`config.mk`:
```
export PLATFORM = ihp-sg13g2
export DESIGN_NAME = regs_dbg_access_ctrl_flat
export DESIGN_NICKNAME = d
export VERILOG_FILES = /design/src/rtl/regs_dbg_access_ctrl_pkg.sv /design/src/rtl/regs_dbg_access_ctrl_if.sv /design/src/rtl/regs_dbg_access_ctrl.sv /design/src/flat_wrapper.sv
export SDC_FILE = /design/constraint.sdc
export NUM_CORES = 1
export LEC_CHECK = 0
export BUFFER_PORTS_ARGS = -buffer_cell sg13g2_buf_2
export CAP_MARGIN = 20
export CORE_ASPECT_RATIO = 2
export CORE_MARGIN = 17
export CORE_UTILIZATION = 35
export CTS_CLUSTER_DIAMETER = 100
export CTS_CLUSTER_SIZE = 8
export DETAILED_ROUTE_END_ITERATION = 8
export PLACE_DENSITY = 0.56
export SYNTH_ARGS = -nofsm -noshare
export SYNTH_HDL_FRONTEND = slang
export SYNTH_SLANG_ARGS = --single-unit
export TNS_END_PERCENT = 10
```
`constraint.sdc`:
```
create_clock -name clk -period 1.3 [get_ports clk]
set_input_delay 0.13 -clock clk [delete_from_list [all_inputs] [get_ports clk]]
set_output_delay 0.13 -clock clk [all_outputs]
set_load 0.02 [all_outputs]
```
`src/rtl/regs_dbg_access_ctrl_pkg.sv`:
```
// Shared encodings and default sizing for the debug register-access sequencer.
// State encodings and the default starvation limit live here so all users agree.
package regs_dbg_access_ctrl_pkg;

    localparam int DBG_ADDR_W     = 5;
    localparam int DBG_DATA_W     = 32;
    localparam int DBG_STARVE_MAX = 8;

    typedef enum logic [1:0] {
        DBG_ST_IDLE = 2'd0,
        DBG_ST_WAIT = 2'd1,
        DBG_ST_RESP = 2'd2
    } dbg_state_t;

endpackage

```
`src/rtl/regs_dbg_access_ctrl_if.sv`:
```
// Debug-module side of the register access path: request (req/gnt) and response (valid/ready).
// master = debug module, slave = regs_dbg_access_ctrl.
interface regs_dbg_access_ctrl_if
    import regs_dbg_access_ctrl_pkg::*;
#(
    parameter int ADDR_W = DBG_ADDR_W,
    parameter int DATA_W = DBG_DATA_W
);
    logic              req;
    logic              we;
    logic [ADDR_W-1:0] addr;
    logic [DATA_W-1:0] wdata;
    logic              gnt;
    logic              rsp_valid;
    logic              rsp_ready;
    logic [DATA_W-1:0] rdata;
    logic              rsp_err;

    modport master (
        output req, we, addr, wdata, rsp_ready,
        input  gnt, rsp_valid, rdata, rsp_err
    );

    modport slave (
        input  req, we, addr, wdata, rsp_ready,
        output gnt, rsp_valid, rdata, rsp_err
    );
endinterface

```
`src/rtl/regs_dbg_access_ctrl.sv`:
```
// Sequences one buffered debug register request onto the regfile jtag port, yielding to core writeback.
// Latency: >=1 cycle grant->rsp_valid; starving requests raise core_hold_o; response held until ready.
module regs_dbg_access_ctrl
    import regs_dbg_access_ctrl_pkg::*;
#(
    parameter int ADDR_W     = DBG_ADDR_W,
    parameter int DATA_W     = DBG_DATA_W,
    parameter int STARVE_MAX = DBG_STARVE_MAX
) (
    input  logic                    clk,
    input  logic                    rst_n,
    input  logic                    core_wr_en_i,
    input  logic [ADDR_W-1:0]       core_wr_addr_i,
    output logic                    core_hold_o,
    regs_dbg_access_ctrl_if.slave   dbg,
    output logic                    rf_jtag_we_o,
    output logic [ADDR_W-1:0]       rf_jtag_addr_o,
    output logic [DATA_W-1:0]       rf_jtag_data_o,
    input  logic [DATA_W-1:0]       rf_jtag_data_i
);

    localparam int              CNT_W      = $clog2(STARVE_MAX + 1);
    localparam logic [CNT_W-1:0] STARVE_LIM = CNT_W'(STARVE_MAX);

    dbg_state_t        state;
    logic              buf_we;
    logic [ADDR_W-1:0] buf_addr;
    logic [DATA_W-1:0] buf_wdata;
    logic [DATA_W-1:0] rsp_rdata;
    logic              rsp_err;
    logic [CNT_W-1:0]  starve_cnt;
    logic              core_hold;

    logic              buf_addr_zero;
    logic              core_wr_live;
    logic              slot_free;
    logic [CNT_W-1:0]  starve_nxt;

    // x0 never touches the write port, so it is always free; a write conflicts with any
    // live core write, a read only with a core write to the same register.
    always_comb begin
        buf_addr_zero = (buf_addr == '0);
        core_wr_live  = core_wr_en_i && (core_wr_addr_i != '0);
        slot_free     = buf_addr_zero ||
                        (buf_we ? !core_wr_live
                                : !(core_wr_live && (core_wr_addr_i == buf_addr)));
        starve_nxt    = (starve_cnt == STARVE_LIM) ? starve_cnt : starve_cnt + 1'b1;
    end

    assign dbg.gnt        = (state == DBG_ST_IDLE);
    assign dbg.rsp_valid  = (state == DBG_ST_RESP);
    assign dbg.rdata      = rsp_rdata;
    assign dbg.rsp_err    = rsp_err;
    assign core_hold_o    = core_hold;
    assign rf_jtag_we_o   = (state == DBG_ST_WAIT) && slot_free && buf_we && !buf_addr_zero;
    assign rf_jtag_addr_o = buf_addr;
    assign rf_jtag_data_o = buf_wdata;

    always_ff @(posedge clk) begin
        if (!rst_n) begin
            state      <= DBG_ST_IDLE;
            buf_we     <= 1'b0;
            buf_addr   <= '0;
            buf_wdata  <= '0;
            rsp_rdata  <= '0;
            rsp_err    <= 1'b0;
            starve_cnt <= '0;
            core_hold  <= 1'b0;
        end else begin
            case (state)
                DBG_ST_IDLE: begin
                    if (dbg.req) begin
                        buf_we     <= dbg.we;
                        buf_addr   <= dbg.addr;
                        buf_wdata  <= dbg.wdata;
                        starve_cnt <= '0;
                        state      <= DBG_ST_WAIT;
                    end
                end
                DBG_ST_WAIT: begin
                    if (slot_free) begin
                        rsp_rdata <= buf_we ? '0 : rf_jtag_data_i;
                        rsp_err   <= buf_we && buf_addr_zero;
                        core_hold <= 1'b0;
                        state     <= DBG_ST_RESP;
                    end else begin
                        starve_cnt <= starve_nxt;
                        if (starve_nxt == STARVE_LIM) begin
                            core_hold <= 1'b1;
                        end
                    end
                end
                DBG_ST_RESP: begin
                    // Response regs return to zero so idle outputs stay quiet.
                    if (dbg.rsp_ready) begin
                        rsp_rdata <= '0;
                        rsp_err   <= 1'b0;
                        state     <= DBG_ST_IDLE;
                    end
                end
                default: state <= DBG_ST_IDLE;
            endcase
        end
    end

endmodule

```
`src/flat_wrapper.sv`:
```
// flat-port wrapper written by rule: the top's interface ports become plain ports
module regs_dbg_access_ctrl_flat import regs_dbg_access_ctrl_pkg::*;
#(
    parameter int ADDR_W     = DBG_ADDR_W,
    parameter int DATA_W     = DBG_DATA_W,
    parameter int STARVE_MAX = DBG_STARVE_MAX
)
  (clk, rst_n, core_wr_en_i, core_wr_addr_i, core_hold_o, rf_jtag_we_o, rf_jtag_addr_o, rf_jtag_data_o, rf_jtag_data_i, dbg_req, dbg_we, dbg_addr, dbg_wdata, dbg_rsp_ready, dbg_gnt, dbg_rsp_valid, dbg_rdata, dbg_rsp_err);
  regs_dbg_access_ctrl_if #(.ADDR_W(ADDR_W), .DATA_W(DATA_W)) dbg_i ();
  input  logic clk;
  input  logic rst_n;
  input  logic core_wr_en_i;
  input  logic [ADDR_W-1:0] core_wr_addr_i;
  output logic core_hold_o;
  output logic rf_jtag_we_o;
  output logic [ADDR_W-1:0] rf_jtag_addr_o;
  output logic [DATA_W-1:0] rf_jtag_data_o;
  input  logic [DATA_W-1:0] rf_jtag_data_i;
  input wire logic [$bits(dbg_i.req)-1:0] dbg_req;
  input wire logic [$bits(dbg_i.we)-1:0] dbg_we;
  input wire logic [$bits(dbg_i.addr)-1:0] dbg_addr;
  input wire logic [$bits(dbg_i.wdata)-1:0] dbg_wdata;
  input wire logic [$bits(dbg_i.rsp_ready)-1:0] dbg_rsp_ready;
  output wire logic [$bits(dbg_i.gnt)-1:0] dbg_gnt;
  output wire logic [$bits(dbg_i.rsp_valid)-1:0] dbg_rsp_valid;
  output wire logic [$bits(dbg_i.rdata)-1:0] dbg_rdata;
  output wire logic [$bits(dbg_i.rsp_err)-1:0] dbg_rsp_err;
  assign dbg_i.req = dbg_req;
  assign dbg_i.we = dbg_we;
  assign dbg_i.addr = dbg_addr;
  assign dbg_i.wdata = dbg_wdata;
  assign dbg_i.rsp_ready = dbg_rsp_ready;
  assign dbg_gnt = dbg_i.gnt;
  assign dbg_rsp_valid = dbg_i.rsp_valid;
  assign dbg_rdata = dbg_i.rdata;
  assign dbg_rsp_err = dbg_i.rsp_err;
  regs_dbg_access_ctrl #(.ADDR_W(ADDR_W), .DATA_W(DATA_W), .STARVE_MAX(STARVE_MAX)) u_core (.clk(clk), .rst_n(rst_n), .core_wr_en_i(core_wr_en_i), .core_wr_addr_i(core_wr_addr_i), .core_hold_o(core_hold_o), .dbg(dbg_i), .rf_jtag_we_o(rf_jtag_we_o), .rf_jtag_addr_o(rf_jtag_addr_o), .rf_jtag_data_o(rf_jtag_data_o), .rf_jtag_data_i(rf_jtag_data_i));
endmodule
```
==> metrics.txt, run 1 <==
post-synthesis sequential area ratio=~56%; Worst Skew=0.00684 ns; post-synth top area share=a little under three fifths; endpoints failing hold=0; Die Area=between 30000 and 40000 sq um; Setup TNS=-0.693 ns; Num CTS Buffers=17; min Tclk post-route=1.38 ns; Post-Syn Area=6810 sq um; Yosys cell types=25; Die W=roughly 130 um; Worst setup SP type=flip-flop; Worst Setup End Kind=output pin; dpl hpwl=12500 um; post-DR wirelength/cell=23.2 um; DRT antenna net count=0; Place WS=0.0239 ns; initial DRC count=74; fmax=approximately 730 MHz; Site Rows=51; gr usage total=7.11%; PD cells=around 670 nW/um^2; Synthesis Warnings=1; CTS clk-pin slew, worst paths=0.03 ns; Leak=just over 600 nW; Final Cycle Share=106%; IO Port Bufs=153; CTS Buffer Depth=2; Slew Limit Fails=0; Core Box Area=18900 sq um; top cells by count, synth=nand2_1 (79), dfrbpq_1 (78), and2_1 (67), a21oi_1 (43), mux2_1 (29); Diodes inserted=0; Synth Flop Type=dfrbpq_1; Hold WS=0.00655 ns; crit path cell chain=buf_2 -> xnor2_1 -> nand2_1 -> o21ai_1 -> a21o_1 -> buf_2 -> nor3_2 -> buf_2; TritonCTS clock tree=built; Reg2Reg Setup Slack=-0.05 ns; Cells after Synth=370; clock root cell=buf_8; Crit Path Max Fanout=3; crit path DAT=1.25 ns; # fillers=1069; leading area contributor after synthesis=dfrbpq_1; Final GP Congestion=0.553; maxcap violations=0; DRT Pass-1 Iters=4; drt via density=~5.0; Syn-to-layout area delta=49.5%; Layout Nets=757; vias in the first global route=3585; gr ovfl total=0; slowest stage delay, CP=0.19 ns; RSZ-0062 raised after global routing=yes; HP Class=in2reg; CP most frequent cell=buf_2; Crit Path Class=reg2out; Worst Tran Pin Value=0.310 ns; top-count cell post-synth=nand2_1; initial antenna violation count=0; via count=3368; Rel. slew slack=87.6%; CP max stage cell=dfrbpq_2; worst setup margin=-0.0788 ns; violations in the final reports=max-fanout violations, negative setup slack; largest net degree at the start of global routing=17; worst skew pair latency=0.30 ns; Tapcell Cnt=0; DRC=0; ratio of cells with drive above 1 in the final layout=between 30% and 40%; CTS sink count=78; Mean Syn Cell Area=18.4 sq um; top cells by area, synth=dfrbpq_1 (56%), and2_1 (8.9%), nand2_1 (8.4%), mux2_1 (7.7%), a21oi_1 (5.7%); Max H-tree Level=4; status=complete, but fails checks; Final setup viols=32; routed wire length=~16000 um; max-fanout violation count=1; first-pass GRT wire length=24200 um; Max VDD drop=5690 uV; critical path required time=1.17 ns; I/O Pins=around 150; initial core utilization=36.1%; Yosys reg bits=78; chip height=231 um
==> flip-flops by register name, summed over array words and instances, names as in the netlist <==
name and flops:
u_core.rf_jtag_addr_o 5, u_core.core_hold_o 1, u_core.starve_cnt 4, u_core.state 2, u_core.rf_jtag_data_o 32, u_core.dbg.rsp_err 1
u_core.buf_we 1, u_core.dbg.rdata 32
==> routing by layer <==
layer	global-route usage, %	wire length, um	share of wire, %
Metal2	16.5	7940	51
Metal3	12.3	7590	48
Metal4	0.0446	173	1.1
Metal5	0	6	0.038
==> per-stage QoR <==
| step | std cells | cell area, sq um | power (mW) | util (%) |
|---|---|---|---|---|
| detailed placement | 624 | 8860 | 4.12 | 47.0 |
| CTS | 668 | 10000 | 6.83 | 53.1 |
| global route | 677 | 10200 | 7.04 | 54.0 |
| finish | 677 | 10200 | 6.80 | 54.0 |
| global placement | 624 | 8860 | 4.12 | 47.0 |
| floorplan | 447 | 7370 | 3.85 | - |
==> critical path, delay by kind of cell, from the launching register on <==
kind                   cells  cell delay (ns)
AND/OR/NAND/NOR            2             0.15
AO/OA/AOI/OAI              2             0.22
flip-flops                 1             0.19
XOR/XNOR                   1             0.10
buffers and inverters      3             0.30
==> cell type report <==
| cell class | count | area [sq um] | share of cell area (%) |
|---|---|---|---|
| Clock buffer | 17 | 749 | 7.36 |
| Clock inverter | 2 | 10.9 | 0.107 |
| Inverter | 6 | 32.7 | 0.321 |
| Multi-Input combinational cell | 261 | 2640 | 25.9 |
| Sequential cell | 78 | 3830 | 37.6 |
| Tie cell | 78 | 566 | 5.56 |
| Timing Repair Buffer | 235 | 2360 | 23.2 |
==> path summary, 6_finish.rpt <==
kind	startpoint	endpoint	cells after the start
hold / removal	dbg_wdata[0]	u_core.rf_jtag_data_o[0]	3
setup / recovery	u_core.rf_jtag_addr_o[1]	rf_jtag_we_o	8
hold reg to reg	u_core.rf_jtag_data_o[22]	u_core.rf_jtag_data_o[22]	2
setup reg to reg	u_core.rf_jtag_addr_o[0]	u_core.dbg.rdata[2]	10
==> layout by cell type, fill, tap and decap left out, types with 5 or more instances in the layout <==
| cell | instances |
|---|---|
| buf_8 | 10 |
| buf_2 | 164 |
| dfrbpq_1 | 74 |
| xnor2_1 | 5 |
| dlygate4sd3_1 | 19 |
| and2_1 | 66 |
| a21oi_1 | 43 |
| buf_16 | 17 |
| inv_1 | 8 |
| nand2_1 | 79 |
| buf_1 | 42 |
| tiehi | 78 |
| mux2_1 | 29 |
==> report_power, final <==
group | internal [mW] | switching, mW | total [mW]
combinational | 0.365 | 0.351 | 0.716
sequential | 3.41 | 0.0450 | 3.46
clock | 1.84 | 0.783 | 2.63
total | 5.62 | 1.18 | 6.80
==> cells by family (layout without fill, tap and decap cells) <==
| logic type | Yosys count | after routing | share of synthesized area (%) |
|---|---|---|---|
| buffers and inverters | 30 | 260 | 5.49 |
| AOI/OAI and AO/OA | 54 | 54 | 7.67 |
| and+or+nand+nor | 169 | 169 | 20.7 |
| xor gates and xnor gates | 5 | 5 | 1.07 |
| muxes | 33 | 33 | 8.90 |
| other | 1 | 78 | 0.107 |
| DFF | 78 | 78 | 56.1 |
==> what timing repair did <==
item | CTS | global route
hold endpoints to repair | 18 | 1
cloned | 0 | 0
hold buffers | 18 | 1
resized for setup | 13 | 10
setup buffers | 7 | 8
setup endpoints to repair | 1 | 36
pin swaps | 4 | 6
Note: power is estimated with default switching activity, not from simulation.
==> inputs of run 2 (changes only) <==
--- a/config.mk
+++ b/config.mk
@@ -8,12 +8,13 @@
 export BUFFER_PORTS_ARGS = -buffer_cell sg13g2_buf_2
 export CAP_MARGIN = 20
 export CORE_ASPECT_RATIO = 2
-export CORE_MARGIN = 17
+export CORE_MARGIN = 20
 export CORE_UTILIZATION = 35
 export CTS_CLUSTER_DIAMETER = 100
 export CTS_CLUSTER_SIZE = 8
 export DETAILED_ROUTE_END_ITERATION = 8
 export PLACE_DENSITY = 0.56
+export REMOVE_ABC_BUFFERS = 1
 export SYNTH_ARGS = -nofsm -noshare
 export SYNTH_HDL_FRONTEND = slang
 export SYNTH_SLANG_ARGS = --single-unit
==> metrics.txt, run 2 (same netlist as run 1, synthesis figures left out) <==
status=complete, but fails checks; violations in the final reports=max-fanout violations, negative setup slack; Max VDD drop=10200 uV (+80%); Die W=139 um (+4.5%); initial antenna violation count=0 (unchanged); FF-to-FF End=u_core.starve_cnt[2]; Seq pwr share=50.7% (about the same); min Tclk post-route=1.34 ns (-0.0399 ns); via count=3333 (-1.0%); Syn-to-layout area delta=52.7%; initial DRC count=142 (+92%); worst hold path depth=3 (unchanged); WL Metal4=337 um (+95%); gr ovfl total=0 (unchanged); drt via density=4.89 (-1.6%); critical hold path startpoint=rst_n; IO Port Bufs=153 (unchanged); Pint=5.65 mW (+0.42%); Die Area=32900 sq um (+7.2%); Diodes inserted=0 (unchanged); Num CTS Buffers=17 (unchanged); Worst Skew=0.0103 ns (+0.00350 ns); initial core utilization=35.9% (-0.18 points); worst setup margin=-0.0389 ns (+0.0399 ns); DRC=0 (unchanged); max-fanout violation count=1 (unchanged); Site Rows=51 (unchanged); final core utilization=54.8% (+0.88 points); CTS sink count=78 (unchanged); Slew Limit Fails=0 (unchanged); Reg2Reg Setup Slack=0.05 ns (+0.10 ns); largest net degree at the start of global routing=17 (unchanged); post-DR wirelength/cell=24.3 um (+4.6%); Worst Tran Pin Value=0.317 ns (+0.00724 ns); DRT Pass-1 Iters=4 (unchanged); Final Cycle Share=103% (-3.1 points); routed wire length=16500 um (+5.2%); most common cell after layout, fill and taps aside=buf_2; endpoints failing hold=0 (unchanged); Final GP Congestion=0.586 (+5.9%); Rel. slew slack=87.4% (-0.29 points); Leak=616 nW (-0.19%); routed wl Metal3=8060 um (+6.3%); leading cell types in the layout, fill and taps excluded=buf_2 (158), nand2_1 (79), tiehi (78), dfrbpq_1 (73), and2_1 (67); TritonCTS clock tree=built; PD cells=656 nW/um^2 (-1.7%); Final setup viols=1 (-97%); Max H-tree Level=4 (unchanged); combinational fraction of design power=10.9% (+0.4 points); fmax=747 MHz (+3.0%); clock root cell=buf_8; Crit Path Class=reg2out; Crit Path Max Fanout=3 (unchanged); WL Metal2=8120 um (+2.3%); Worst setup SP type=flip-flop; ratio of cells with drive above 1 in the final layout=29.4% (-0.76 points); worst skew pair latency=0.30 ns (about the same); maxcap violations=0 (unchanged); CTS Buffer Depth=2 (unchanged); Tapcell Cnt=0 (unchanged); dpl hpwl=13300 um (+6.7%); RSZ-0062 raised after global routing=yes; Worst Setup End Kind=output pin; gr usage total=7.01% (-0.11 points); vias in the first global route=3561 (-0.67%); I/O Pins=154 (unchanged); DRT antenna net count=0 (unchanged); Worst Hold Path EP=u_core.dbg.rsp_err; P_sw=1.18 mW (+0.14%); critical path required time=1.17 ns (about the same); crit path DAT=1.21 ns (-0.04 ns); Worst Reg-to-Reg Cells=7 (-3); CTS clk-pin slew, worst paths=0.03 ns (about the same); chip height=237 um (+2.6%); Place WS=0.0205 ns (-0.00343 ns); clock share of power=38.4% (-0.2 points); Layout Nets=761 (+0.53%); HP Class=in2reg; Switching Share=17.3% (-0.040 points); Core Box Area=19000 sq um (+0.49%); first-pass GRT wire length=24700 um (+2.2%); worst r2r src=u_core.rf_jtag_addr_o[2]
## run 2: through the flow
| step | power, mW | hold WS (ns) | TNS, ns | cells | area (sq um) |
|---|---|---|---|---|---|
| 2_1_floorplan | 3.80 | 0.235 | -17.94 | 423 | 7030 |
| 3_5_place_dp | 4.12 | 0.287 | 0 | 618 | 8820 |
| 3_3_place_gp | 4.12 | 0.280 | 0 | 618 | 8820 |
| 6_report | 6.83 | 0.0178 | -0.0389 | 681 | 10400 |
| 5_1_grt | 7.07 | 0.0118 | -0.559 | 681 | 10400 |
| 4_1_cts | 6.84 | 0.000117 | -0.0684 | 665 | 10100 |
## run 2: cell type report
class	count	area (sq um)
Sequential cell	78	3830
Tie cell	78	566
Clock buffer	17	749
Fill cell	1036	8570
Timing Repair Buffer	239	2570
Inverter	6	32.7
Multi-Input combinational cell	261	2640
Clock inverter	2	10.9
## run 2: worst max-delay path by stage
stage,cells past startpoint,end,start,slack [ns]
2_1_floorplan,4,u_core.dbg.rdata[0],rst_n,-0.53
3_3_place_gp,7,u_core.dbg.rdata[31],u_core.rf_jtag_addr_o[4],0.05
6_report,6,rf_jtag_we_o,u_core.rf_jtag_addr_o[0],-0.04
5_1_grt,6,rf_jtag_we_o,u_core.rf_jtag_addr_o[1],-0.14
4_1_cts,7,rf_jtag_we_o,u_core.rf_jtag_addr_o[0],-0.07
3_5_place_dp,7,u_core.dbg.rdata[31],u_core.rf_jtag_addr_o[0],0.02
## run 2: power groups by stage
| stage | combinational [mW] | clock (mW) | sequential [mW] |
|---|---|---|---|
| 6_report | 0.743 | 2.62 | 3.46 |
| 3_3_place_gp | 0.629 | 0 | 3.49 |
| 3_5_place_dp | 0.631 | 0 | 3.49 |
| 5_1_grt | 0.810 | 2.79 | 3.47 |
| 4_1_cts | 0.693 | 2.68 | 3.46 |
| 2_1_floorplan | 0.262 | 0 | 3.54 |
## run 2: critical path, stage by stage, from the launching register on
cell and delay (ns):
dfrbpq_2 0.19, nor4_2 0.15, nor2b_2 0.15, nor2_2 0.05
a21o_1 0.15, nor3_2 0.10, buf_2 0.12
## run 2: routing by layer
| metal | global-route usage, % | share of wire, % |
|---|---|---|
| Metal4 | 0.0144 | 2.0 |
| Metal5 | 0 | 0 |
| Metal3 | 11.6 | 49 |
| Metal2 | 17.1 | 49 |
## run 2: timing repair
item                                   CTS  global route
endpoints found under the hold margin   24            13
setup buffers                            4             4
pin swaps                                2             6
setup endpoints to repair                1            34
cloned                                   0             0
hold buffers                            24            13
gates resized for setup                  9            13
==> inputs of run 3 (changes only) <==
==> constraint.sdc (replaced) <==
create_clock -name clk -period 1.37 [get_ports clk]
set_input_delay 0.137 -clock clk [delete_from_list [all_inputs] [get_ports clk]]
set_output_delay 0.137 -clock clk [all_outputs]
set_load 0.02 [all_outputs]
==> metrics.txt, run 3 (same netlist as run 1, synthesis figures left out) <==
status=complete, but fails checks; violations in the final reports=max-fanout violations; clock root cell=buf_8; DRC=0 (unchanged); critical path required time=1.23 ns (+0.06 ns); ratio of cells with drive above 1 in the final layout=29.3% (-0.037 points); Tot Pwr=6.38 mW (-6.5%); Diodes inserted=0 (unchanged); Worst Skew=0.00193 ns (-0.00841 ns); initial core utilization=35.9% (unchanged); post-DR wirelength/cell=25.0 um (+3.1%); Final Cycle Share=94.7%; Layout Nets=738 (-3.0%); gr ovfl total=0 (unchanged); Slew Limit Fails=0 (unchanged); CTS sink count=78 (unchanged); min Tclk post-route=1.30 ns; most common cell after layout, fill and taps aside=buf_2; Tapcell Cnt=0 (unchanged); worst skew pair latency=0.29 ns (about the same); DRT antenna net count=0 (unchanged); largest net degree at the start of global routing=17 (unchanged); leading cell types in the layout, fill and taps excluded=buf_2 (161), nand2_1 (79), tiehi (78), dfrbpq_1 (75), and2_1 (67); Placed Cells=619 (+0.16%); Core Box Area=19000 sq um (unchanged); Syn-to-layout area delta=44.7%; CTS clk-pin slew, worst paths=0.03 ns (about the same); Crit Path Max Fanout=4 (+1); endpoints failing hold=0 (unchanged); TritonCTS clock tree=built; gr usage total=6.99% (-0.022 points); first-pass GRT wire length=24400 um (-1.5%); Worst setup SP type=flip-flop; crit path cell chain=nor4_2 -> nor2b_2 -> nor2_2 -> a21o_2 -> nor3_2 -> buf_2; HP Class=in2reg; IO Port Bufs=153 (unchanged); CP max stage cell=dfrbpq_2; Num CTS Buffers=17 (unchanged); initial antenna violation count=0 (unchanged); dpl hpwl=13600 um (+1.6%); routed wire length=16500 um (-0.36%); Crit Path Class=reg2out; RSZ-0062 raised after global routing=yes; CTS Buffer Depth=2 (unchanged); crit path DAT=1.16 ns (-0.05 ns); Max VDD drop=6390 uV (-38%); Worst Setup End Kind=output pin; slowest stage delay, CP=0.20 ns (about the same); chip height=237 um (unchanged); drt via density=4.90 (+0.14%); Worst Tran Pin Value=0.373 ns (+0.0555 ns); final core utilization=52.0% (-2.9 points); PD cells=647 nW/um^2 (-1.4%); Max H-tree Level=4 (unchanged); Final Non-Filler Cells=658 (-3.4%); Site Rows=51 (unchanged); maxcap violations=0 (unchanged); max-fanout violation count=1 (unchanged); Reg2Reg Setup Slack=0.09 ns (+0.04 ns); Final GP Congestion=0.600 (+2.4%); fmax=771 MHz; vias in the first global route=3447 (-3.2%); I/O Pins=154 (unchanged); initial DRC count=127 (-11%); Final setup viols=0 (-1); Die Area=32900 sq um (unchanged); Rel. slew slack=85.1% (-2.2 points); Leak=629 nW (+2.1%); via count=3225 (-3.2%); DRT Pass-1 Iters=4 (unchanged); Hold WS=0.0197 ns (+0.00194 ns); Die W=139 um (unchanged)
run 3: layout make-up:
type	count	area (sq um)
Fill cell	1114	9110
Sequential cell	78	3830
Multi-Input combinational cell	261	2640
Timing Repair Buffer	216	2030
Clock buffer	17	749
Tie cell	78	566
Inverter	6	32.7
Clock inverter	2	10.9
run 3: metal layers:
| metal | routed length (um) | track usage [%] | part of all wire [%] | up-vias |
|---|---|---|---|---|
| Metal1 | - | - | - | 1780 |
| Metal3 | 8040 | 11.6 | 49 | 31 |
| Metal5 | 0 | 0 | 0 | - |
| Metal2 | 8120 | 17.0 | 49 | 1414 |
| Metal4 | 304 | 0 | 1.8 | 0 |
run 3: report_power, final:
group | internal [mW] | switching [mW]
combinational | 0.299 | 0.327
clock | 1.75 | 0.721
sequential | 3.24 | 0.0459
run 3: final timing paths:
kind	startpoint	endpoint	depth (start not counted)
min reg2reg	u_core.core_hold_o	u_core.core_hold_o	2
min	dbg_wdata[0]	u_core.rf_jtag_data_o[0]	3
max	u_core.rf_jtag_addr_o[0]	rf_jtag_we_o	6
max reg2reg	u_core.rf_jtag_addr_o[3]	u_core.dbg.rdata[29]	7
run 3: critical path, delay by kind of cell (launching register included):
kind | cells | cell delay [ns]
AO/OA/AOI/OAI | 1 | 0.14
flip-flops | 1 | 0.20
buffers and inverters | 1 | 0.11
AND/OR/NAND/NOR | 4 | 0.41
run 3: what timing repair did:
action | CTS | global route
hold buffers | 4 | 12
endpoints found under the setup margin | 1 | 37
setup buffers | 2 | 2
gates cloned | 0 | 0
pin swaps | 1 | 2
hold endpoints to repair | 4 | 12
gates resized for setup | 5 | 11
run 3: through the flow:
stage	setup slack (ns)	cell area [sq um]	setup TNS (ns)
floorplan	-0.462	7030	-15.16
global placement	0.0504	8740	0
detailed placement	0.0130	8740	0
CTS	-0.0359	9600	-0.123
global route	-0.0212	9860	-0.0272
finish	0.0732	9860	0
